[src/rtl/id_ex_stage_if.sv]
// Signal bundle between the ID stage / writeback port and the ID/EX staging register.
// master = upstream decode side, slave = the id_ex_stage itself.
interface id_ex_stage_if #(
  parameter int DW = 32,
  parameter int RW = 5
);
  logic          id_valid;
  logic [1:0]    id_alu_op;
  logic [5:0]    id_funct;
  logic          id_alu_src;
  logic          id_reg_dst;
  logic          id_uses_rt;
  logic          id_reg_write;
  logic          id_mem_read;
  logic          id_mem_write;
  logic          id_mem_to_reg;
  logic [RW-1:0] id_rs;
  logic [RW-1:0] id_rt;
  logic [RW-1:0] id_rd;
  logic [DW-1:0] id_rs_data;
  logic [DW-1:0] id_rt_data;
  logic [15:0]   id_imm;
  logic          wb_reg_write;
  logic [RW-1:0] wb_write_reg;
  logic [DW-1:0] wb_data;
  logic          id_hold;
  logic [DW-1:0] ex_A;
  logic [DW-1:0] ex_B;
  logic [2:0]    ex_alu_ctrl;
  logic [DW-1:0] ex_rt_data;
  logic [RW-1:0] ex_write_reg;
  logic          ex_valid;
  logic          ex_reg_write;
  logic          ex_mem_read;
  logic          ex_mem_write;
  logic          ex_mem_to_reg;
  logic          ex_illegal;

  modport master (
    output id_valid, id_alu_op, id_funct, id_alu_src, id_reg_dst, id_uses_rt,
           id_reg_write, id_mem_read, id_mem_write, id_mem_to_reg,
           id_rs, id_rt, id_rd, id_rs_data, id_rt_data, id_imm,
           wb_reg_write, wb_write_reg, wb_data,
    input  id_hold, ex_A, ex_B, ex_alu_ctrl, ex_rt_data, ex_write_reg,
           ex_valid, ex_reg_write, ex_mem_read, ex_mem_write, ex_mem_to_reg, ex_illegal
  );

  modport slave (
    input  id_valid, id_alu_op, id_funct, id_alu_src, id_reg_dst, id_uses_rt,
           id_reg_write, id_mem_read, id_mem_write, id_mem_to_reg,
           id_rs, id_rt, id_rd, id_rs_data, id_rt_data, id_imm,
           wb_reg_write, wb_write_reg, wb_data,
    output id_hold, ex_A, ex_B, ex_alu_ctrl, ex_rt_data, ex_write_reg,
           ex_valid, ex_reg_write, ex_mem_read, ex_mem_write, ex_mem_to_reg, ex_illegal
  );
endinterface

[src/rtl/id_ex_stage.sv]
// ID/EX pipeline register: ALU control decode, operand staging, load-use bubble insertion.
// Optional macro ID_EX_WB_BYPASS_EN enables same-cycle writeback-to-operand bypass.
module id_ex_stage #(
  parameter int DW = 32,
  parameter int RW = 5
) (
  input logic         clk,
  input logic         rst_n,
  input logic         stall,
  input logic         flush,
  id_ex_stage_if.slave bus
);

  // {illegal, alu_ctrl[2:0]}
  function automatic logic [3:0] alu_decode(input logic [1:0] op, input logic [5:0] funct);
    logic [3:0] r;
    case (op)
      2'b00:   r = 4'b0_010;
      2'b01:   r = 4'b0_110;
      2'b11:   r = 4'b0_001;
      default: begin
        case (funct)
          6'b100000: r = 4'b0_010;
          6'b100010: r = 4'b0_110;
          6'b100100: r = 4'b0_000;
          6'b100101: r = 4'b0_001;
          6'b101010: r = 4'b0_111;
          default:   r = 4'b1_010;
        endcase
      end
    endcase
    return r;
  endfunction

  function automatic logic signed [DW-1:0] imm_extend(input logic [15:0] imm, input logic zext);
    logic signed [DW-1:0] r;
    r = {{(DW-16){zext ? 1'b0 : imm[15]}}, imm};
    return r;
  endfunction

`ifdef ID_EX_WB_BYPASS_EN
  function automatic logic signed [DW-1:0] wb_bypass(input logic [RW-1:0] idx,
                                                      input logic [DW-1:0] rf_data);
    logic hit;
    hit = bus.wb_reg_write && (bus.wb_write_reg != '0) && (bus.wb_write_reg == idx);
    return hit ? bus.wb_data : rf_data;
  endfunction
`endif

  logic signed [DW-1:0] rs_opnd_p0;
  logic signed [DW-1:0] rt_opnd_p0;
  logic signed [DW-1:0] imm_p0;
  logic [3:0]           dec_p0;
  logic                 haz_p0;

  logic                 vld_p1;
  logic                 reg_write_p1;
  logic                 mem_read_p1;
  logic                 mem_write_p1;
  logic                 mem_to_reg_p1;
  logic                 illegal_p1;
  logic [2:0]           alu_ctrl_p1;
  logic [RW-1:0]        write_reg_p1;
  logic signed [DW-1:0] a_p1;
  logic signed [DW-1:0] b_p1;
  logic signed [DW-1:0] rt_data_p1;

  // ---- p0: decode and operand selection from ID ----
`ifdef ID_EX_WB_BYPASS_EN
  assign rs_opnd_p0 = wb_bypass(bus.id_rs, bus.id_rs_data);
  assign rt_opnd_p0 = wb_bypass(bus.id_rt, bus.id_rt_data);
`else
  logic unused_wb;
  assign unused_wb  = ^{bus.wb_reg_write, bus.wb_write_reg, bus.wb_data};
  assign rs_opnd_p0 = bus.id_rs_data;
  assign rt_opnd_p0 = bus.id_rt_data;
`endif

  always_comb begin
    dec_p0 = alu_decode(bus.id_alu_op, bus.id_funct);
    imm_p0 = imm_extend(bus.id_imm, bus.id_alu_op == 2'b11);
  end

  // Load-use: the load now in EX produces its data too late for the instruction in ID.
  assign haz_p0 = vld_p1 & mem_read_p1 & (write_reg_p1 != '0) &
                  ((write_reg_p1 == bus.id_rs) | (bus.id_uses_rt & (write_reg_p1 == bus.id_rt)));
  assign bus.id_hold = haz_p0 & bus.id_valid;

  // ---- p1: ID/EX register ----
  always_ff @(posedge clk or negedge rst_n) begin
    if (!rst_n) begin
      vld_p1        <= 1'b0;
      reg_write_p1  <= 1'b0;
      mem_read_p1   <= 1'b0;
      mem_write_p1  <= 1'b0;
      mem_to_reg_p1 <= 1'b0;
      illegal_p1    <= 1'b0;
      alu_ctrl_p1   <= 3'b000;
      write_reg_p1  <= '0;
      a_p1          <= '0;
      b_p1          <= '0;
      rt_data_p1    <= '0;
    end else if (!stall) begin
      if (flush || bus.id_hold) begin
        vld_p1        <= 1'b0;
        reg_write_p1  <= 1'b0;
        mem_read_p1   <= 1'b0;
        mem_write_p1  <= 1'b0;
        mem_to_reg_p1 <= 1'b0;
        illegal_p1    <= 1'b0;
        alu_ctrl_p1   <= 3'b010;
        write_reg_p1  <= '0;
        a_p1          <= '0;
        b_p1          <= '0;
        rt_data_p1    <= '0;
      end else begin
        // An empty ID slot still moves data through but never carries side effects.
        vld_p1        <= bus.id_valid;
        reg_write_p1  <= bus.id_valid & bus.id_reg_write & ~dec_p0[3];
        mem_read_p1   <= bus.id_valid & bus.id_mem_read;
        mem_write_p1  <= bus.id_valid & bus.id_mem_write;
        mem_to_reg_p1 <= bus.id_valid & bus.id_mem_to_reg;
        illegal_p1    <= bus.id_valid & dec_p0[3];
        alu_ctrl_p1   <= dec_p0[2:0];
        write_reg_p1  <= bus.id_reg_dst ? bus.id_rd : bus.id_rt;
        a_p1          <= rs_opnd_p0;
        b_p1          <= bus.id_alu_src ? imm_p0 : rt_opnd_p0;
        rt_data_p1    <= rt_opnd_p0;
      end
    end
  end

  assign bus.ex_valid      = vld_p1;
  assign bus.ex_reg_write  = reg_write_p1;
  assign bus.ex_mem_read   = mem_read_p1;
  assign bus.ex_mem_write  = mem_write_p1;
  assign bus.ex_mem_to_reg = mem_to_reg_p1;
  assign bus.ex_illegal    = illegal_p1;
  assign bus.ex_alu_ctrl   = alu_ctrl_p1;
  assign bus.ex_write_reg  = write_reg_p1;
  assign bus.ex_A          = a_p1;
  assign bus.ex_B          = b_p1;
  assign bus.ex_rt_data    = rt_data_p1;

endmodule

[src/flat_wrapper.sv]
// flat-port wrapper written by rule: the top's interface ports become plain ports
module id_ex_stage_flat 
#(
  parameter int DW = 32,
  parameter int RW = 5
)
  (clk, rst_n, stall, flush, bus_id_valid, bus_id_alu_op, bus_id_funct, bus_id_alu_src, bus_id_reg_dst, bus_id_uses_rt, bus_id_reg_write, bus_id_mem_read, bus_id_mem_write, bus_id_mem_to_reg, bus_id_rs, bus_id_rt, bus_id_rd, bus_id_rs_data, bus_id_rt_data, bus_id_imm, bus_wb_reg_write, bus_wb_write_reg, bus_wb_data, bus_id_hold, bus_ex_A, bus_ex_B, bus_ex_alu_ctrl, bus_ex_rt_data, bus_ex_write_reg, bus_ex_valid, bus_ex_reg_write, bus_ex_mem_read, bus_ex_mem_write, bus_ex_mem_to_reg, bus_ex_illegal);
  id_ex_stage_if #(.DW(DW), .RW(RW)) bus_i ();
  input logic clk;
  input logic rst_n;
  input logic stall;
  input logic flush;
  input wire logic [$bits(bus_i.id_valid)-1:0] bus_id_valid;
  input wire logic [$bits(bus_i.id_alu_op)-1:0] bus_id_alu_op;
  input wire logic [$bits(bus_i.id_funct)-1:0] bus_id_funct;
  input wire logic [$bits(bus_i.id_alu_src)-1:0] bus_id_alu_src;
  input wire logic [$bits(bus_i.id_reg_dst)-1:0] bus_id_reg_dst;
  input wire logic [$bits(bus_i.id_uses_rt)-1:0] bus_id_uses_rt;
  input wire logic [$bits(bus_i.id_reg_write)-1:0] bus_id_reg_write;
  input wire logic [$bits(bus_i.id_mem_read)-1:0] bus_id_mem_read;
  input wire logic [$bits(bus_i.id_mem_write)-1:0] bus_id_mem_write;
  input wire logic [$bits(bus_i.id_mem_to_reg)-1:0] bus_id_mem_to_reg;
  input wire logic [$bits(bus_i.id_rs)-1:0] bus_id_rs;
  input wire logic [$bits(bus_i.id_rt)-1:0] bus_id_rt;
  input wire logic [$bits(bus_i.id_rd)-1:0] bus_id_rd;
  input wire logic [$bits(bus_i.id_rs_data)-1:0] bus_id_rs_data;
  input wire logic [$bits(bus_i.id_rt_data)-1:0] bus_id_rt_data;
  input wire logic [$bits(bus_i.id_imm)-1:0] bus_id_imm;
  input wire logic [$bits(bus_i.wb_reg_write)-1:0] bus_wb_reg_write;
  input wire logic [$bits(bus_i.wb_write_reg)-1:0] bus_wb_write_reg;
  input wire logic [$bits(bus_i.wb_data)-1:0] bus_wb_data;
  output wire logic [$bits(bus_i.id_hold)-1:0] bus_id_hold;
  output wire logic [$bits(bus_i.ex_A)-1:0] bus_ex_A;
  output wire logic [$bits(bus_i.ex_B)-1:0] bus_ex_B;
  output wire logic [$bits(bus_i.ex_alu_ctrl)-1:0] bus_ex_alu_ctrl;
  output wire logic [$bits(bus_i.ex_rt_data)-1:0] bus_ex_rt_data;
  output wire logic [$bits(bus_i.ex_write_reg)-1:0] bus_ex_write_reg;
  output wire logic [$bits(bus_i.ex_valid)-1:0] bus_ex_valid;
  output wire logic [$bits(bus_i.ex_reg_write)-1:0] bus_ex_reg_write;
  output wire logic [$bits(bus_i.ex_mem_read)-1:0] bus_ex_mem_read;
  output wire logic [$bits(bus_i.ex_mem_write)-1:0] bus_ex_mem_write;
  output wire logic [$bits(bus_i.ex_mem_to_reg)-1:0] bus_ex_mem_to_reg;
  output wire logic [$bits(bus_i.ex_illegal)-1:0] bus_ex_illegal;
  assign bus_i.id_valid = bus_id_valid;
  assign bus_i.id_alu_op = bus_id_alu_op;
  assign bus_i.id_funct = bus_id_funct;
  assign bus_i.id_alu_src = bus_id_alu_src;
  assign bus_i.id_reg_dst = bus_id_reg_dst;
  assign bus_i.id_uses_rt = bus_id_uses_rt;
  assign bus_i.id_reg_write = bus_id_reg_write;
  assign bus_i.id_mem_read = bus_id_mem_read;
  assign bus_i.id_mem_write = bus_id_mem_write;
  assign bus_i.id_mem_to_reg = bus_id_mem_to_reg;
  assign bus_i.id_rs = bus_id_rs;
  assign bus_i.id_rt = bus_id_rt;
  assign bus_i.id_rd = bus_id_rd;
  assign bus_i.id_rs_data = bus_id_rs_data;
  assign bus_i.id_rt_data = bus_id_rt_data;
  assign bus_i.id_imm = bus_id_imm;
  assign bus_i.wb_reg_write = bus_wb_reg_write;
  assign bus_i.wb_write_reg = bus_wb_write_reg;
  assign bus_i.wb_data = bus_wb_data;
  assign bus_id_hold = bus_i.id_hold;
  assign bus_ex_A = bus_i.ex_A;
  assign bus_ex_B = bus_i.ex_B;
  assign bus_ex_alu_ctrl = bus_i.ex_alu_ctrl;
  assign bus_ex_rt_data = bus_i.ex_rt_data;
  assign bus_ex_write_reg = bus_i.ex_write_reg;
  assign bus_ex_valid = bus_i.ex_valid;
  assign bus_ex_reg_write = bus_i.ex_reg_write;
  assign bus_ex_mem_read = bus_i.ex_mem_read;
  assign bus_ex_mem_write = bus_i.ex_mem_write;
  assign bus_ex_mem_to_reg = bus_i.ex_mem_to_reg;
  assign bus_ex_illegal = bus_i.ex_illegal;
  id_ex_stage #(.DW(DW), .RW(RW)) u_core (.clk(clk), .rst_n(rst_n), .stall(stall), .flush(flush), .bus(bus_i));
endmodule
[config.mk]
export PLATFORM = ihp-sg13g2
export DESIGN_NAME = id_ex_stage_flat
export DESIGN_NICKNAME = d
export VERILOG_FILES = /design/src/rtl/id_ex_stage_if.sv /design/src/rtl/id_ex_stage.sv /design/src/flat_wrapper.sv
export SDC_FILE = /design/constraint.sdc
export NUM_CORES = 1
export LEC_CHECK = 0
export BUFFER_PORTS_ARGS = -buffer_cell sg13g2_buf_2
export CAP_MARGIN = 20
export CORE_AREA = 30 30 178 181
export DETAILED_ROUTE_END_ITERATION = 16
export DIE_AREA = 0 0 208 211
export PLACE_DENSITY = 0.8
export SYNTH_ARGS = -nofsm -noshare
export SYNTH_HDL_FRONTEND = slang
export SYNTH_SLANG_ARGS = --single-unit
[constraint.sdc]
create_clock -name clk -period 1.15 [get_ports clk]
set_input_delay 0.115 -clock clk [delete_from_list [all_inputs] [get_ports clk]]
set_output_delay 0.115 -clock clk [all_outputs]
set_load 0.01 [all_outputs]
[ihp-sg13g2_excerpts/config.mk]
# Excerpt of ihp-sg13g2/config.mk
# The design's config.mk overrides what is set with ?=.
export DONT_USE_CELLS += \
sg13g2_lgcp_1 \
sg13g2_sighold \
sg13g2_slgcp_1 \
sg13g2_dfrbp_2
export MIN_ROUTING_LAYER    ?= Metal2
export MAX_ROUTING_LAYER    ?= Metal5
[ihp-sg13g2_excerpts/tech.lef]
# Excerpt of ihp-sg13g2/lef/sg13g2_tech.lef
LAYER Metal1
  TYPE ROUTING ;
  DIRECTION HORIZONTAL ;
  PITCH 0.42 ;
  WIDTH 0.16 ;
END Metal1
LAYER Metal2
  TYPE ROUTING ;
  DIRECTION VERTICAL ;
  PITCH 0.48 ;
  WIDTH 0.20 ;
END Metal2
LAYER Metal3
  TYPE ROUTING ;
  DIRECTION HORIZONTAL ;
  PITCH 0.42 ;
  WIDTH 0.20 ;
END Metal3
LAYER Metal4
  TYPE ROUTING ;
  DIRECTION VERTICAL ;
  PITCH 0.48 ;
  WIDTH 0.20 ;
END Metal4
LAYER Metal5
  TYPE ROUTING ;
  DIRECTION HORIZONTAL ;
  PITCH 0.42 ;
  WIDTH 0.20 ;
END Metal5
# Excerpt of ihp-sg13g2/lef/sg13g2_stdcell.lef
SITE CoreSite
  CLASS CORE ;
  SIZE 0.48 BY 3.78 ;
END CoreSite
[ihp-sg13g2_excerpts/setRC.tcl]
# Excerpt of ihp-sg13g2/setRC.tcl
# Resistance in kohm and capacitance in pF, per um of wire. Final timing uses extracted values instead.
set_layer_rc -layer Metal2 -resistance 2.53519E-03 -capacitance 1.69121E-04
set_layer_rc -layer Metal3 -resistance 1.54329E-03 -capacitance 1.82832E-04
set_layer_rc -layer Metal4 -resistance 6.31424E-04 -capacitance 1.66454E-04
set_layer_rc -layer Metal5 -resistance 6.84051E-04 -capacitance 8.57431E-05
set_wire_rc -signal -resistance 2.07259E-03 -capacitance 1.73072E-04
set_wire_rc -clock -resistance 2.48603E-03 -capacitance 1.44812E-04
[ihp-sg13g2_excerpts/cells.lib]
/* An excerpt, not the whole library; the values are those that the flow read. It holds, for a
   selection of cell families, the type with the most total area after synthesis of run 1. Some
   cells of the worst setup path after layout of run 1 are included. Some of that path's arcs have
   their delay table, with only the index points near the path's slews and loads. Of an arc's
   conditions, only those that set its delay on the path are kept. Further tables are examples, with
   their first few index points only. Other cells, attributes and tables are omitted. */
/* ihp-sg13g2/lib/sg13g2_stdcell_typ_1p20V_25C.lib */
library (sg13g2_stdcell_typ_1p20V_25C) {
  delay_model : table_lookup;
  capacitive_load_unit (1,pf);
  leakage_power_unit : "1pW";
  time_unit : "1ns";
  voltage_unit : "1V";
  input_threshold_pct_fall : 50;
  input_threshold_pct_rise : 50;
  nom_temperature : 25;
  nom_voltage : 1.2;
  output_threshold_pct_fall : 50;
  output_threshold_pct_rise : 50;
  slew_lower_threshold_pct_fall : 20;
  slew_lower_threshold_pct_rise : 20;
  slew_upper_threshold_pct_fall : 80;
  slew_upper_threshold_pct_rise : 80;
  operating_conditions (sg13g2_stdcell_typ_1p20V_25C) {
    process : 1;
    temperature : 25;
    voltage : 1.2;
  }
  lu_table_template (TIMING_DELAY_7x7ds1) {
    variable_1 : input_net_transition;
    variable_2 : total_output_net_capacitance;
  }
  power_lut_template (passive_POWER_7x1ds1) {
    variable_1 : input_transition_time;
  }
  cell (sg13g2_a22oi_1) {
    area : 10.8486;
    pin (Y) {
      direction : "output";
      function : "!((A1*A2)+(B1*B2))";
      max_capacitance : 0.3;
      timing () {
        related_pin : "B1";
        timing_sense : negative_unate;
        timing_type : combinational;
        when : "(A1 * !A2)";
        cell_fall (TIMING_DELAY_7x7ds1) {
          index_1 ("0.0186, 0.0966, 0.174");
          index_2 ("0.001, 0.0234");
          values ( \
            "0.0392895, 0.132523", \
            "0.0650739, 0.169775", \
            "0.0807496, 0.201356" \
          );
        }
      }
    }
    pin (A1) {
      direction : "input";
      capacitance : 0.00310361;
    }
    pin (A2) {
      direction : "input";
      capacitance : 0.00309569;
    }
    pin (B1) {
      direction : "input";
      capacitance : 0.00303787;
    }
    pin (B2) {
      direction : "input";
      capacitance : 0.00301539;
    }
  }
  cell (sg13g2_buf_8) {
    area : 23.5872;
    pin (X) {
      direction : "output";
      function : "A";
      max_capacitance : 2.4;
      timing () {
        related_pin : "A";
        timing_sense : positive_unate;
        timing_type : combinational;
        cell_rise (TIMING_DELAY_7x7ds1) {
          index_1 ("0.0186, 0.0966");
          index_2 ("0.001, 0.1872, 0.312");
          values ( \
            "0.0558704, 0.128711, 0.172578", \
            "0.0936785, 0.167695, 0.211413" \
          );
        }
      }
    }
    pin (A) {
      direction : "input";
      capacitance : 0.00856578;
    }
  }
  cell (sg13g2_dfrbpq_1) {
    area : 48.9888;
    cell_leakage_power : 510.516;
    pin (Q) {
      direction : "output";
      function : "IQ";
      max_capacitance : 0.3;
    }
    pin (CLK) {
      direction : "input";
      capacitance : 0.00276968;
      internal_power () {
        rise_power (passive_POWER_7x1ds1) {
          index_1 ("0.0186, 0.0966, 0.174");
          values ( \
            "0.0110468, 0.0106605, 0.0106869" \
          );
        }
      }
    }
    pin (D) {
      direction : "input";
      capacitance : 0.00141962;
    }
    pin (RESET_B) {
      direction : "input";
      capacitance : 0.00508666;
    }
    ff (IQ,IQN) {
      clear : "RESET_B'";
      clocked_on : "CLK";
      next_state : "D";
    }
  }
  cell (sg13g2_dfrbpq_2) {
    area : 50.8032;
    pin (Q) {
      direction : "output";
      function : "IQ";
      max_capacitance : 0.6;
      timing () {
        related_pin : "CLK";
        timing_sense : non_unate;
        timing_type : rising_edge;
        cell_fall (TIMING_DELAY_7x7ds1) {
          index_1 ("0.0186, 0.0966");
          index_2 ("0.001, 0.0468");
          values ( \
            "0.166796, 0.229169", \
            "0.204373, 0.266674" \
          );
        }
      }
    }
    pin (CLK) {
      direction : "input";
      capacitance : 0.00277906;
    }
    pin (D) {
      direction : "input";
      capacitance : 0.00142328;
    }
    pin (RESET_B) {
      direction : "input";
      capacitance : 0.00513072;
    }
    ff (IQ,IQN) {
      clear : "RESET_B'";
      clocked_on : "CLK";
      next_state : "D";
    }
  }
  cell (sg13g2_inv_4) {
    area : 10.8864;
    pin (Y) {
      direction : "output";
      function : "!(A)";
      max_capacitance : 1.2;
      timing () {
        related_pin : "A";
        timing_sense : negative_unate;
        timing_type : combinational;
        cell_rise (TIMING_DELAY_7x7ds1) {
          index_1 ("0.0186, 0.0966");
          index_2 ("0.001, 0.0936, 0.156");
          values ( \
            "0.01671, 0.0844096, 0.127816", \
            "0.031066, 0.126824, 0.17191" \
          );
        }
      }
    }
    pin (A) {
      direction : "input";
      capacitance : 0.0112211;
    }
  }
  cell (sg13g2_nand2_1) {
    area : 7.2576;
    cell_leakage_power : 81.2456;
    pin (Y) {
      direction : "output";
      function : "!(A*B)";
      max_capacitance : 0.3;
    }
    pin (A) {
      direction : "input";
      capacitance : 0.00288593;
    }
    pin (B) {
      direction : "input";
      capacitance : 0.00297812;
    }
  }
  cell (sg13g2_nor4_2) {
    area : 21.7728;
    pin (Y) {
      direction : "output";
      function : "!(A+B+C+D)";
      max_capacitance : 0.6;
      timing () {
        related_pin : "B";
        timing_sense : negative_unate;
        timing_type : combinational;
        cell_rise (TIMING_DELAY_7x7ds1) {
          index_1 ("0.0186, 0.0966");
          index_2 ("0.001, 0.0468");
          values ( \
            "0.106402, 0.381209", \
            "0.131772, 0.407908" \
          );
        }
      }
    }
    pin (A) {
      direction : "input";
      capacitance : 0.00575888;
    }
    pin (B) {
      direction : "input";
      capacitance : 0.00571716;
    }
    pin (C) {
      direction : "input";
      capacitance : 0.00567206;
    }
    pin (D) {
      direction : "input";
      capacitance : 0.00553397;
    }
  }
  cell (sg13g2_o21ai_1) {
    area : 9.072;
    cell_leakage_power : 126.64;
    pin (Y) {
      direction : "output";
      function : "!((A1+A2)*B1)";
      max_capacitance : 0.3;
    }
    pin (A1) {
      direction : "input";
      capacitance : 0.00337155;
    }
    pin (A2) {
      direction : "input";
      capacitance : 0.0033406;
    }
    pin (B1) {
      direction : "input";
      capacitance : 0.00320963;
    }
  }
  cell (sg13g2_or2_2) {
    area : 10.8864;
    pin (X) {
      direction : "output";
      function : "(A+B)";
      max_capacitance : 0.6;
      timing () {
        related_pin : "A";
        timing_sense : positive_unate;
        timing_type : combinational;
        cell_fall (TIMING_DELAY_7x7ds1) {
          index_1 ("0.0186, 0.0966");
          index_2 ("0.001, 0.0468");
          values ( \
            "0.120569, 0.199018", \
            "0.151225, 0.230196" \
          );
        }
      }
    }
    pin (A) {
      direction : "input";
      capacitance : 0.00245609;
    }
    pin (B) {
      direction : "input";
      capacitance : 0.00228363;
    }
  }
  cell (sg13g2_xor2_1) {
    area : 14.5152;
    pin (X) {
      direction : "output";
      function : "(A^B)";
      max_capacitance : 0.3;
      timing () {
        related_pin : "B";
        timing_sense : positive_unate;
        timing_type : combinational;
        when : "!A";
        cell_fall (TIMING_DELAY_7x7ds1) {
          index_1 ("0.0186, 0.0966");
          index_2 ("0.001, 0.0234");
          values ( \
            "0.0809645, 0.141876", \
            "0.112178, 0.174534" \
          );
        }
      }
    }
    pin (A) {
      direction : "input";
      capacitance : 0.00574527;
    }
    pin (B) {
      direction : "input";
      capacitance : 0.00513561;
    }
  }
}
Use of the excerpt's cells after synthesis of run 1
{"lib_cell": "dfrbpq_1", "n": 110, "area_um2": 5388.8}
{"lib_cell": "o21ai_1", "n": 111, "area_um2": 1007.0}
{"lib_cell": "nand2_1", "n": 112, "area_um2": 812.9}
{"lib_cell": "buf_8", "n": 7, "area_um2": 165.1}
{"lib_cell": "xor2_1", "n": 9, "area_um2": 130.6}
{"lib_cell": "nor4_2", "n": 1, "area_um2": 21.8}
{"lib_cell": "a22oi_1", "n": 2, "area_um2": 21.7}
{"lib_cell": "or2_2", "n": 1, "area_um2": 10.9}
{"lib_cell": "other types (20)", "n": 197, "area_um2": 1696.5}
{"lib_cell": "total", "n": 550, "area_um2": 9255.2}

Slew, load and delay along the final worst setup path of run 1
Loads are pin plus wire capacitance. Wire resistance can move a delay away from a plain table lookup.
{"block": "layout_path_start", "path_type": "register -> output", "launch_clk_at_ns": 0.2932}
{"lib_cell": "dfrbpq_2", "arc": "CLK -> Q", "edges": "rise -> fall", "wire_delay_in_ns": 0.0000, "in_slew_ns": 0.0299, "fanout": 4, "load_pF": 0.0207, "arc_delay_ns": 0.1989, "t_out_ns": 0.4920}
{"lib_cell": "xor2_1", "arc": "B -> X", "edges": "fall -> fall", "wire_delay_in_ns": 0.0003, "in_slew_ns": 0.0443, "fanout": 1, "load_pF": 0.0092, "arc_delay_ns": 0.1135, "t_out_ns": 0.6058}
{"lib_cell": "nor4_2", "arc": "B -> Y", "edges": "fall -> rise", "wire_delay_in_ns": 0.0001, "in_slew_ns": 0.0749, "fanout": 1, "load_pF": 0.0054, "arc_delay_ns": 0.1514, "t_out_ns": 0.7574}
{"lib_cell": "a22oi_1", "arc": "B1 -> Y", "edges": "rise -> fall", "wire_delay_in_ns": 0.0000, "in_slew_ns": 0.1101, "fanout": 2, "load_pF": 0.0093, "arc_delay_ns": 0.1077, "t_out_ns": 0.8652}
{"lib_cell": "or2_2", "arc": "A -> X", "edges": "fall -> fall", "wire_delay_in_ns": 0.0001, "in_slew_ns": 0.0832, "fanout": 2, "load_pF": 0.0151, "arc_delay_ns": 0.1702, "t_out_ns": 1.0355}
{"lib_cell": "inv_4", "arc": "A -> Y", "edges": "fall -> rise", "wire_delay_in_ns": 0.0002, "in_slew_ns": 0.0513, "fanout": 2, "load_pF": 0.0196, "arc_delay_ns": 0.0384, "t_out_ns": 1.0741}
{"lib_cell": "buf_8", "arc": "A -> X", "edges": "rise -> rise", "wire_delay_in_ns": 0.0006, "in_slew_ns": 0.0320, "fanout": 2, "load_pF": 0.0184, "arc_delay_ns": 0.0691, "t_out_ns": 1.1438}
{"lib_cell": "buf_8", "arc": "A -> X", "edges": "rise -> rise", "wire_delay_in_ns": 0.0003, "in_slew_ns": 0.0230, "fanout": 1, "load_pF": 0.0154, "arc_delay_ns": 0.0636, "t_out_ns": 1.2077}
{"block": "layout_capture", "t_arrival_ns": 1.2080, "required_time_ns": 1.0350, "slack_ns": -0.1730}

==> results.json, run 1 <==
{
  "status": "finished, violations left",
  "violations": "max-fanout violations, negative setup slack",
  "ys_seq_elements": 110,
  "postSynthCellCount": 550,
  "critPathMaxFanout": 4,
  "hold_depth": 3,
  "drv_slew": 0,
  "wl_per_cell_um": 29.2,
  "finalClockSkew_ns": 0.00345,
  "tap-cell-count": 0,
  "gp_congestion": 0.590,
  "min_from": "bus_id_rt_data[15]",
  "cts_num_sinks": 110,
  "crit_type": "flip-flop to output pin",
  "yosysUniqueCellTypes": 28,
  "die_x_um": 208,
  "worstPathCellList": "xor2_1 > nor4_2 > a22oi_1 > or2_2 > inv_4 > buf_8 > buf_8",
  "dp_hpwl_um": 21000,
  "netlist_area_sq_um": 9260,
  "root_buffer": "buf_8",
  "rows": 39,
  "finalHoldViolCount": 0,
  "grt_max_degree": 17,
  "place_area_sq_um": 11600,
  "drc": 0,
  "synth_top_cell_by_area": "dfrbpq_1",
  "crit_path_end_kind": "output pin",
  "r2r_end": "u_core.bus.ex_B[5]",
  "io_pins": 264,
  "cp.buffers_inverters": 3,
  "place_inst": 826,
  "ir_worst_vdd_v": 0.0112,
  "die_area_sq_um": 43900,
  "cpMaxStageDelayCell": "dfrbpq_2",
  "layout_setup_ws_ns": -0.173,
  "clk_latency_ns": 0.30,
  "path_delay_family": "simple AND/OR/NAND/NOR gates",
  "grt_pass1_vias": 4980,
  "globalRouteOverflowTotal": 0,
  "crit_top_cell": "buf_8",
  "timing.rr.start": "u_core.bus.ex_write_reg[2]",
  "grt_pass1_wl_um": 38400,
  "critPathLaunchType": "flip-flop",
  "grt_antenna_before_repair": 0,
  "power_density_nw_per_um2": 718,
  "grt_use_total": 0.0794,
  "via_per_inst": 5.33,
  "period_minus_slack_ns": 1.32,
  "cts-htree-levels": 4,
  "avgSynthCellArea_sq_um": 16.8,
  "core_area_sq_um": 21700,
  "ys_top_cells_by_count": "nand2_1 (112), o21ai_1 (111), dfrbpq_1 (110)",
  "path_clk_slew_ns": 0.03,
  "cts_buffers": 17,
  "drv_fanout": 1,
  "hp-class": "input port to flip-flop",
  "cts_tree": "built",
  "fin_cells": 917,
  "hold-worst-slack_ns": 0.0118,
  "synth.area.top_cells": "dfrbpq_1 (58%), o21ai_1 (11%), nand2_1 (8.8%)",
  "ant_nets": 0,
  "initial_core_util": 0.426,
  "finalSetupTns_ns": -11.43,
  "via_count": 4887,
  "yosysMostFrequentCell": "nand2_1",
  "arrival_ns": 1.21,
  "max_cap_viol_count": 0,
  "area_delta_synth_final_pct": 49.9,
  "setup_viol": 110,
  "antenna-diode-count": 0,
  "max_freq_ghz": 0.756,
  "p_leak_nw": 626,
  "synth_nets": 703,
  "rsz0062_at_grt": "yes",
  "period_share": 1.15,
  "ys_warn_count": 1,
  "drt_wl_total_um": 26800,
  "port_buffers": 225,
  "min_to": "u_core.bus.ex_rt_data[15]",
  "ys_seq_area_frac": 0.582,
  "drive_above_1_share": 0.317,
  "layout.nets": 1070,
  "cts_buffer_depth": 2,
  "required_ns": 1.03,
  "design_area_sq_um": 13900,
  "synth_ff_type": "dfrbpq_1",
  "synth_top_area_frac": 0.582,
  "max_stage_delay_ns": 0.20,
  "r2r_slack_ns": -0.14,
  "drtIter0Drc": 344,
  "r2r_cells": 9,
  "first_pass_iters": 4,
  "max-slew-margin-rel": 0.902,
  "die_y_um": 211,
  "tightest_slew_ns": 0.245
}
==> worst max path at each step <==
stage,start,end,slack [ns],depth (start not counted)
6_report,u_core.bus.ex_write_reg[2],bus_id_hold,-0.17,7
5_1_grt,u_core.bus.ex_write_reg[2],bus_id_hold,-0.27,7
4_1_cts,u_core.bus.ex_write_reg[4],bus_id_hold,-0.20,7
3_5_place_dp,u_core.bus.ex_write_reg[2],u_core.bus.ex_A[27],-0.08,8
3_3_place_gp,u_core.bus.ex_write_reg[2],u_core.bus.ex_B[5],-0.04,8
2_1_floorplan,u_core.bus.ex_write_reg[2],u_core.bus.ex_B[15],0.007,8
==> cell type report <==
type / instances / area [sq um]
fillers: 1019 / 7850
multi-input cells: 339 / 2960
inverters: 68 / 376
flip-flops and latches: 110 / 5400
clock buffers: 17 / 749
repair buffers: 381 / 4390
clock inverters: 2 / 10.9
==> cell usage in the layout (no fill, tap or decap), types with 2 or more instances in the layout <==
cell	Yosys	final
buf_2	3	236
nand2_1	112	112
o21ai_1	111	111
dfrbpq_1	110	106
inv_1	67	69
buf_1	18	62
dlygate4sd3_1	0	57
a21oi_1	38	38
buf_16	5	28
nor2_1	19	19
or2_1	18	18
buf_8	7	14
xor2_1	9	9
nor2b_1	7	7
nand2b_1	4	4
nand3_1	4	4
dfrbpq_2	0	4
nor4_2	1	2
a22oi_1	2	2
nand4_1	2	2
nor2_2	2	2
nor4_1	3	2
==> where the power goes <==
| part | switching, mW | total, mW | internal, mW |
|---|---|---|---|
| combinational | 0.559 | 1.17 | 0.615 |
| clock | 1.07 | 3.16 | 2.09 |
| sequential | 0.104 | 5.63 | 5.52 |
| total | 1.73 | 9.96 | 8.22 |
==> repair_timing <==
| action | 4_1_cts | 5_1_grt |
|---|---|---|
| hold buffers | 57 | 0 |
| setup endpoints to repair | 106 | 110 |
| endpoints found under the hold margin | 57 | 0 |
| gates resized for setup | 23 | 17 |
| setup buffers | 22 | 7 |
| pin swaps | 23 | 13 |
| gates cloned | 0 | 0 |
==> kinds of logic after synthesis <==
kind of cell	after synthesis	synth area share
compound gates	153	0.152
flops	110	0.582
simple gates	176	0.151
buf+inv	101	0.0996
xor+xnor	10	0.0157
==> per-layer routing <==
layer	track usage	vias to the layer above	wire (um)
Metal3	0.129	120	12200
Metal1	-	2582	-
Metal5	0	-	0
Metal4	0.000296	0	617
Metal2	0.194	2185	14000
==> worst register-to-register path: stages (launching register included) <==
cell      delay (ns)
dfrbpq_2        0.20
xor2_1          0.11
nor4_2          0.15
a22oi_1         0.11
buf_1           0.09
o21ai_1         0.11
buf_2           0.14
buf_8           0.11
buf_16          0.08
o21ai_1         0.06
==> per-stage QoR <==
stage          power (mW)  utilization  worst slack (ns)
4_1_cts              9.98        0.628            -0.204
5_1_grt              10.3        0.639            -0.265
2_1_floorplan        6.06            -           0.00749
6_report             9.96        0.639            -0.173
3_5_place_dp         6.64        0.535           -0.0815
3_3_place_gp         6.62        0.535           -0.0387
(Power assumes the default switching activity.)
==> run 2: changes to the inputs <==
Settings changed: ABC_AREA from default to 1, CORE_AREA 30 30 178 181 to 30 30 164 167, DIE_AREA 0 0 208 211 to 0 0 194 197, PLACE_DENSITY 0.8 to 0.9.
Clock period 1.15 ns to 1.6 ns, I/O delays scaled along.
==> run 2 against run 1 <==
The run ends with max-fanout violations unresolved; non-clock buffer count shrank 32; clock skew grew 0.0022 ns; combinational power shrank 33%; utilization grew 6.3 points; sequential power shrank 28%; largest cell class unchanged.
==> results.json, run 2 <==
{
  "required_ns": 1.79,
  "metal4_usage": 0.000810,
  "path_delay_family": "simple AND/OR/NAND/NOR gates",
  "port_buffers": 225,
  "finalClockSkew_ns": 0.00570,
  "arrival_ns": 1.70,
  "grt_pass1_wl_um": 39500,
  "synth_nets": 742,
  "p_leak_nw": 438,
  "cts_buffers": 17,
  "initial_core_util": 0.506,
  "cpMaxStageDelayCell": "dfrbpq_1",
  "path_clk_slew_ns": 0.04,
  "critPathLaunchType": "flip-flop",
  "drv_fanout": 1,
  "synth.area.top_cells": "dfrbpq_1 (59%), o21ai_1 (13%), nand2_1 (12%)",
  "utilization": 0.702,
  "cp-startpoint": "u_core.bus.ex_write_reg[0]",
  "power_density_nw_per_um2": 489,
  "gp_congestion": 0.606,
  "dp_hpwl_um": 21500,
  "cts_tree": "built",
  "grt_pass1_vias": 5097,
  "clk_latency_ns": 0.33,
  "hp-class": "input port to flip-flop",
  "grt_use_total": 0.0945,
  "via_count": 5152,
  "design_area_sq_um": 12700,
  "max_cap_viol_count": 0,
  "crit_type": "flip-flop to flip-flop",
  "drv_slew": 0,
  "layout_setup_ws_ns": 0.0912,
  "status": "finished, violations left",
  "antenna-diode-count": 0,
  "die_area_sq_um": 38200,
  "grt_max_degree": 17,
  "die_y_um": 197,
  "avgSynthCellArea_sq_um": 15.6,
  "root_buffer": "buf_4",
  "busiest_layer": "Metal2",
  "crit_path_end_kind": "flip-flop",
  "layout.nets": 1075,
  "wl_per_cell_um": 30.0,
  "io_pins": 264,
  "grt_util_metal3": 0.149,
  "synth_top_area_frac": 0.586,
  "max_stage_delay_ns": 0.24,
  "crit_top_cell": "nand2_1",
  "period_minus_slack_ns": 1.51,
  "synth_top_cell_by_area": "dfrbpq_1",
  "ys_seq_elements": 110,
  "via_per_inst": 5.59,
  "yosysMostFrequentCell": "nand2_1",
  "synth_ff_type": "dfrbpq_1",
  "cts-htree-levels": 4,
  "globalRoutemetal2Util": 0.237,
  "rows": 36,
  "ir_worst_vdd_v": 0.00699,
  "tightest_slew_ns": 0.240,
  "finalHoldViolCount": 0,
  "period_share": 0.943,
  "place_ws_ns": 0.115,
  "grt_antenna_before_repair": 1,
  "r2r_slack_ns": 0.09,
  "final_cell_mix": "buf_2 (230), nand2_1 (149), o21ai_1 (127), dfrbpq_1 (106), inv_1 (90)",
  "ys_warn_count": 1,
  "setup_viol": 0,
  "ys_seq_area_frac": 0.586,
  "area_delta_synth_final_pct": 38.7,
  "final_common_cell": "buf_2",
  "ant_nets": 0,
  "final.fill_count": 840,
  "core_area_sq_um": 18200,
  "tap-cell-count": 0,
  "drive_above_1_share": 0.283,
  "timing.rr.start": "u_core.bus.ex_write_reg[0]",
  "cts_num_sinks": 110,
  "netlist_area_sq_um": 9190,
  "min_from": "bus_id_rt_data[21]",
  "postSynthCellCount": 589,
  "cp.buffers_inverters": 3,
  "critPathMaxFanout": 8,
  "drt_wl_total_um": 27700,
  "place_area_sq_um": 11500,
  "ys_top_cells_by_count": "nand2_1 (149), o21ai_1 (127), dfrbpq_1 (110)",
  "max_freq_ghz": 0.663,
  "violations": "max-fanout violations",
  "first_pass_iters": 4,
  "yosysUniqueCellTypes": 23,
  "die_x_um": 194,
  "drtIter0Drc": 347,
  "drc": 0,
  "worstPathCellList": "xor2_1 > nor2_1 > nand2_1 > nand2_1 > nand2_2 > buf_8 > nand2_2 > nor2_2 > buf_8 > buf_1 > nand2_1 > o21ai_1",
  "finalSetupTns_ns": 0,
  "max-slew-margin-rel": 0.904,
  "globalRouteOverflowTotal": 0,
  "cts_buffer_depth": 2
}
run 2: changes by cell type after synthesis, sizes merged, moves of 3 or more:
cell | before | now
nand2 | 112 | 152
a21oi | 39 | 4
nand3 | 4 | 29
inv | 68 | 89
or2 | 19 | 0
o21ai | 111 | 127
nor2 | 21 | 8
nand4 | 2 | 13
xor2 | 9 | 3
nor4 | 4 | 0
nor3 | 1 | 4
run 2: final cells by class:
class,count,area [sq um],share of cell area
clock buffer,17,392,0.0308
inverter,89,486,0.0382
sequential,110,5400,0.423
multi-input combinational,355,3010,0.236
clock inverter,2,10.9,0.000854
timing repair buffer,349,3450,0.271
run 2: cell families (layout without fill, tap and decap cells):
kind of cell              count (synthesis)  count (layout)  share of synthesized area
and+or+nand+nor                         216             216                      0.186
AOI/OAI and AO/OA                       133             133                      0.132
DFF                                     110             110                      0.586
xor gates and xnor gates                  6               6                    0.00948
buffers and inverters                   124             457                     0.0861
run 2: final timing paths:
| path | end | depth (start not counted) |
|---|---|---|
| max reg2reg | u_core.bus.ex_A[24] | 12 |
| max | u_core.bus.ex_A[24] | 12 |
| min | u_core.bus.ex_rt_data[21] | 3 |
| min in group asynchronous | u_core.bus.ex_rt_data[22] | 1 |
| max in group asynchronous | u_core.bus.ex_write_reg[4] | 3 |
| min reg2reg | u_core.bus.ex_rt_data[10] | 2 |
run 2: repair_timing:
item / CTS / global route
setup buffers: 1 / 2
hold buffers: 42 / 5
gates resized for setup: 0 / 6
pin swaps: 0 / 1
endpoints found under the setup margin: 1 / 43
hold endpoints to repair: 42 / 5
run 2: through the flow:
stage	total power, mW	instances	hold slack (ns)
global placement	4.76	853	0.276
detailed placement	4.79	853	0.280
global route	6.44	922	-0.000364
CTS	6.24	915	0.000438
finish	6.23	922	0.00949
floorplan	4.36	589	0.257
run 2: layer usage:
metal,wire (um),up-vias
Metal1,-,2631
Metal2,14600,2373
Metal3,12200,146
Metal4,851,2
Metal5,21,-
run 2: tightest hold or removal path: cells and delay by family:
kind	cells	cell delay (ns)
and+or+nand+nor	1	0.04
buffers and inverters	1	0.07
AOI/OAI and AO/OA	1	0.04
run 2: power by group:
part           switching, mW  internal (mW)
logic                  0.418          0.367
registers             0.0801           3.97
clock network          0.638          0.758
total                   1.14           5.10
==> run 3: changes to the inputs <==
Settings changed: CORE_AREA 30 30 164 167 to 30 30 170 173, DIE_AREA 0 0 194 197 to 0 0 200 203, PLACE_DENSITY 0.9 to 0.77.
Clock period 1.6 ns to 1.66 ns, I/O delays scaled along.
==> run 3 against run 2 <==
The flow still finishes with violations (max-fanout violations); final cell count is 5.4% lower; fmax hardly changed; hold slack better by 0.024 ns; wire length is 5.5% lower; via count is 5.1% lower; critical path depth is 1 lower; largest cell class unchanged; largest power group unchanged; highest routed layer is now Metal4.
==> results.json, run 3 (synthesis gave the netlist of run 2 again) <==
{
  "drv_fanout": 1,
  "critPathMaxFanout": 8,
  "drc": 0,
  "seq_area_sq_um": 5390,
  "cts_buffer_depth": 2,
  "rsz0062_at_grt": "no",
  "path_clk_slew_ns": 0.03,
  "grt_pass1_vias": 5095,
  "grt_pass1_wl_um": 37700,
  "multiInputGateArea_sq_um": 3010,
  "crit_type": "flip-flop to flip-flop",
  "r2r_slack_ns": 0.15,
  "final_cell_mix": "buf_2 (236), nand2_1 (149), o21ai_1 (127), dfrbpq_1 (110), inv_1 (90)",
  "first_pass_iters": 4,
  "grt_use_total": 0.0842,
  "finalSetupTns_ns": 0,
  "core_area_sq_um": 19500,
  "ant_nets": 0,
  "cts_tree": "built",
  "cts_resized": 0,
  "io_pins": 264,
  "layout.nets": 1025,
  "finalHoldViolCount": 0,
  "drv_slew": 0,
  "min_from": "bus_id_rs_data[8]",
  "status": "finished, violations left",
  "max_cap_viol_count": 0,
  "die_area_sq_um": 40600,
  "die_y_um": 203,
  "via_per_inst": 5.61,
  "area_delta_synth_final_pct": 33.8,
  "dp_hpwl_um": 22000,
  "drtIter0Drc": 319,
  "tap-cell-count": 0,
  "power_density_nw_per_um2": 550,
  "timing.rr.start": "u_core.bus.ex_write_reg[3]",
  "required_ns": 1.82,
  "period_minus_slack_ns": 1.51,
  "p_leak_nw": 535,
  "cts_buffers": 17,
  "max-slew-margin-rel": 0.908,
  "ir_worst_vdd_v": 0.00732,
  "cts_num_sinks": 110,
  "cts_setup_buffers": 0,
  "tightest_slew_ns": 0.230,
  "final.fill_count": 1017,
  "crit_path_end_kind": "flip-flop",
  "setup_viol": 0,
  "clk_latency_ns": 0.29,
  "gp_congestion": 0.595,
  "antenna-diode-count": 0,
  "via_count": 4890,
  "hold_depth": 3,
  "wl_per_cell_um": 30.0,
  "finalPower_mw": 6.77,
  "finalClockSkew_ns": 0.00352,
  "path_delay_family": "simple AND/OR/NAND/NOR gates",
  "port_buffers": 225,
  "die_x_um": 200,
  "cts-htree-levels": 4,
  "globalRouteOverflowTotal": 0,
  "period_share": 0.910,
  "r2r_end": "u_core.bus.ex_A[15]",
  "min_to": "u_core.bus.ex_A[8]",
  "final_common_cell": "buf_2",
  "critPathLaunchType": "flip-flop",
  "rows": 37,
  "grt_max_degree": 17,
  "arrival_ns": 1.67,
  "cpMaxStageDelayCell": "dfrbpq_1",
  "hold_buffers": 0,
  "max_stage_delay_ns": 0.25,
  "violations": "max-fanout violations",
  "max_freq_ghz": 0.662,
  "grt_antenna_before_repair": 0,
  "hp-class": "input port to flip-flop",
  "drt_wl_total_um": 26100,
  "cp.buffers_inverters": 2,
  "r2r_cells": 11,
  "root_buffer": "buf_8",
  "drive_above_1_share": 0.300,
  "worstPathCellList": "xor2_1 > nor2_1 > nand3_1 > nand2_1 > nand2_2 > nand2_2 > nor2_2 > buf_8 > buf_1 > nand2_1 > o21ai_1",
  "initial_core_util": 0.470
}
[run 3: changes by cell type in the layout (fill, tap and decap cells not counted), moves of 6 or more]
cell and delta:
buf_2 +6, buf_1 -8, buf_8 -16, dlygate4sd3_1 -47
buf_16 +16
[run 3: worst max-delay path by stage]
stage | startpoint | to | slack (ns) | depth (start not counted)
6_report | u_core.bus.ex_write_reg[3] | u_core.bus.ex_A[15] | 0.15 | 11
5_1_grt | u_core.bus.ex_write_reg[3] | u_core.bus.ex_A[10] | 0.01 | 11
4_1_cts | u_core.bus.ex_write_reg[3] | bus_id_hold | 0.1 | 9
3_5_place_dp | u_core.bus.ex_write_reg[3] | u_core.bus.ex_rt_data[2] | 0.15 | 11
3_3_place_gp | u_core.bus.ex_write_reg[3] | u_core.bus.ex_rt_data[3] | 0.20 | 11
2_1_floorplan | u_core.bus.ex_write_reg[0] | u_core.bus.ex_illegal | 0.54 | 10
[run 3: worst reg2reg max path, stage delays in order (launching register included)]
cell and delay, ns:
dfrbpq_1 0.25, xor2_1 0.16, nor2_1 0.05, nand3_1 0.04, nand2_1 0.06, nand2_2 0.11
nand2_2 0.10, nor2_2 0.16, buf_8 0.13, buf_1 0.16, nand2_1 0.10, o21ai_1 0.05
[run 3: layer usage]
metal   GRT usage  wire length (um)
Metal3      0.138             12200
Metal2      0.204             13500
Metal4          0               461
Metal5          0                 0
[run 3: area by class of cell]
cell class              count  share of cell area
clock buffers              17              0.0609
multi-input cells         355               0.245
repair buffers            299               0.216
inverters                  89              0.0395
flip-flops and latches    110               0.438
clock inverters             2            0.000885
[run 3: through the flow]
step / instance area [sq um] / hold slack, ns / std cells / utilization / setup slack [ns]
CTS: 12300 / 0.00627 / 872 / 0.629 / 0.0995
floorplan: 9190 / 0.263 / 589 / - / 0.543
global placement: 11500 / 0.279 / 853 / 0.590 / 0.200
global route: 12300 / 0.0136 / 872 / 0.630 / 0.0113
finish: 12300 / 0.0333 / 872 / 0.630 / 0.150
detailed placement: 11500 / 0.280 / 853 / 0.590 / 0.145
[run 3: where the power goes]
part           internal (mW)  total, mW  switching [mW]
combinational          0.296      0.684           0.388
clock                   1.45       2.18           0.734
sequential              3.83       3.91          0.0749
total                   5.57       6.77            1.20
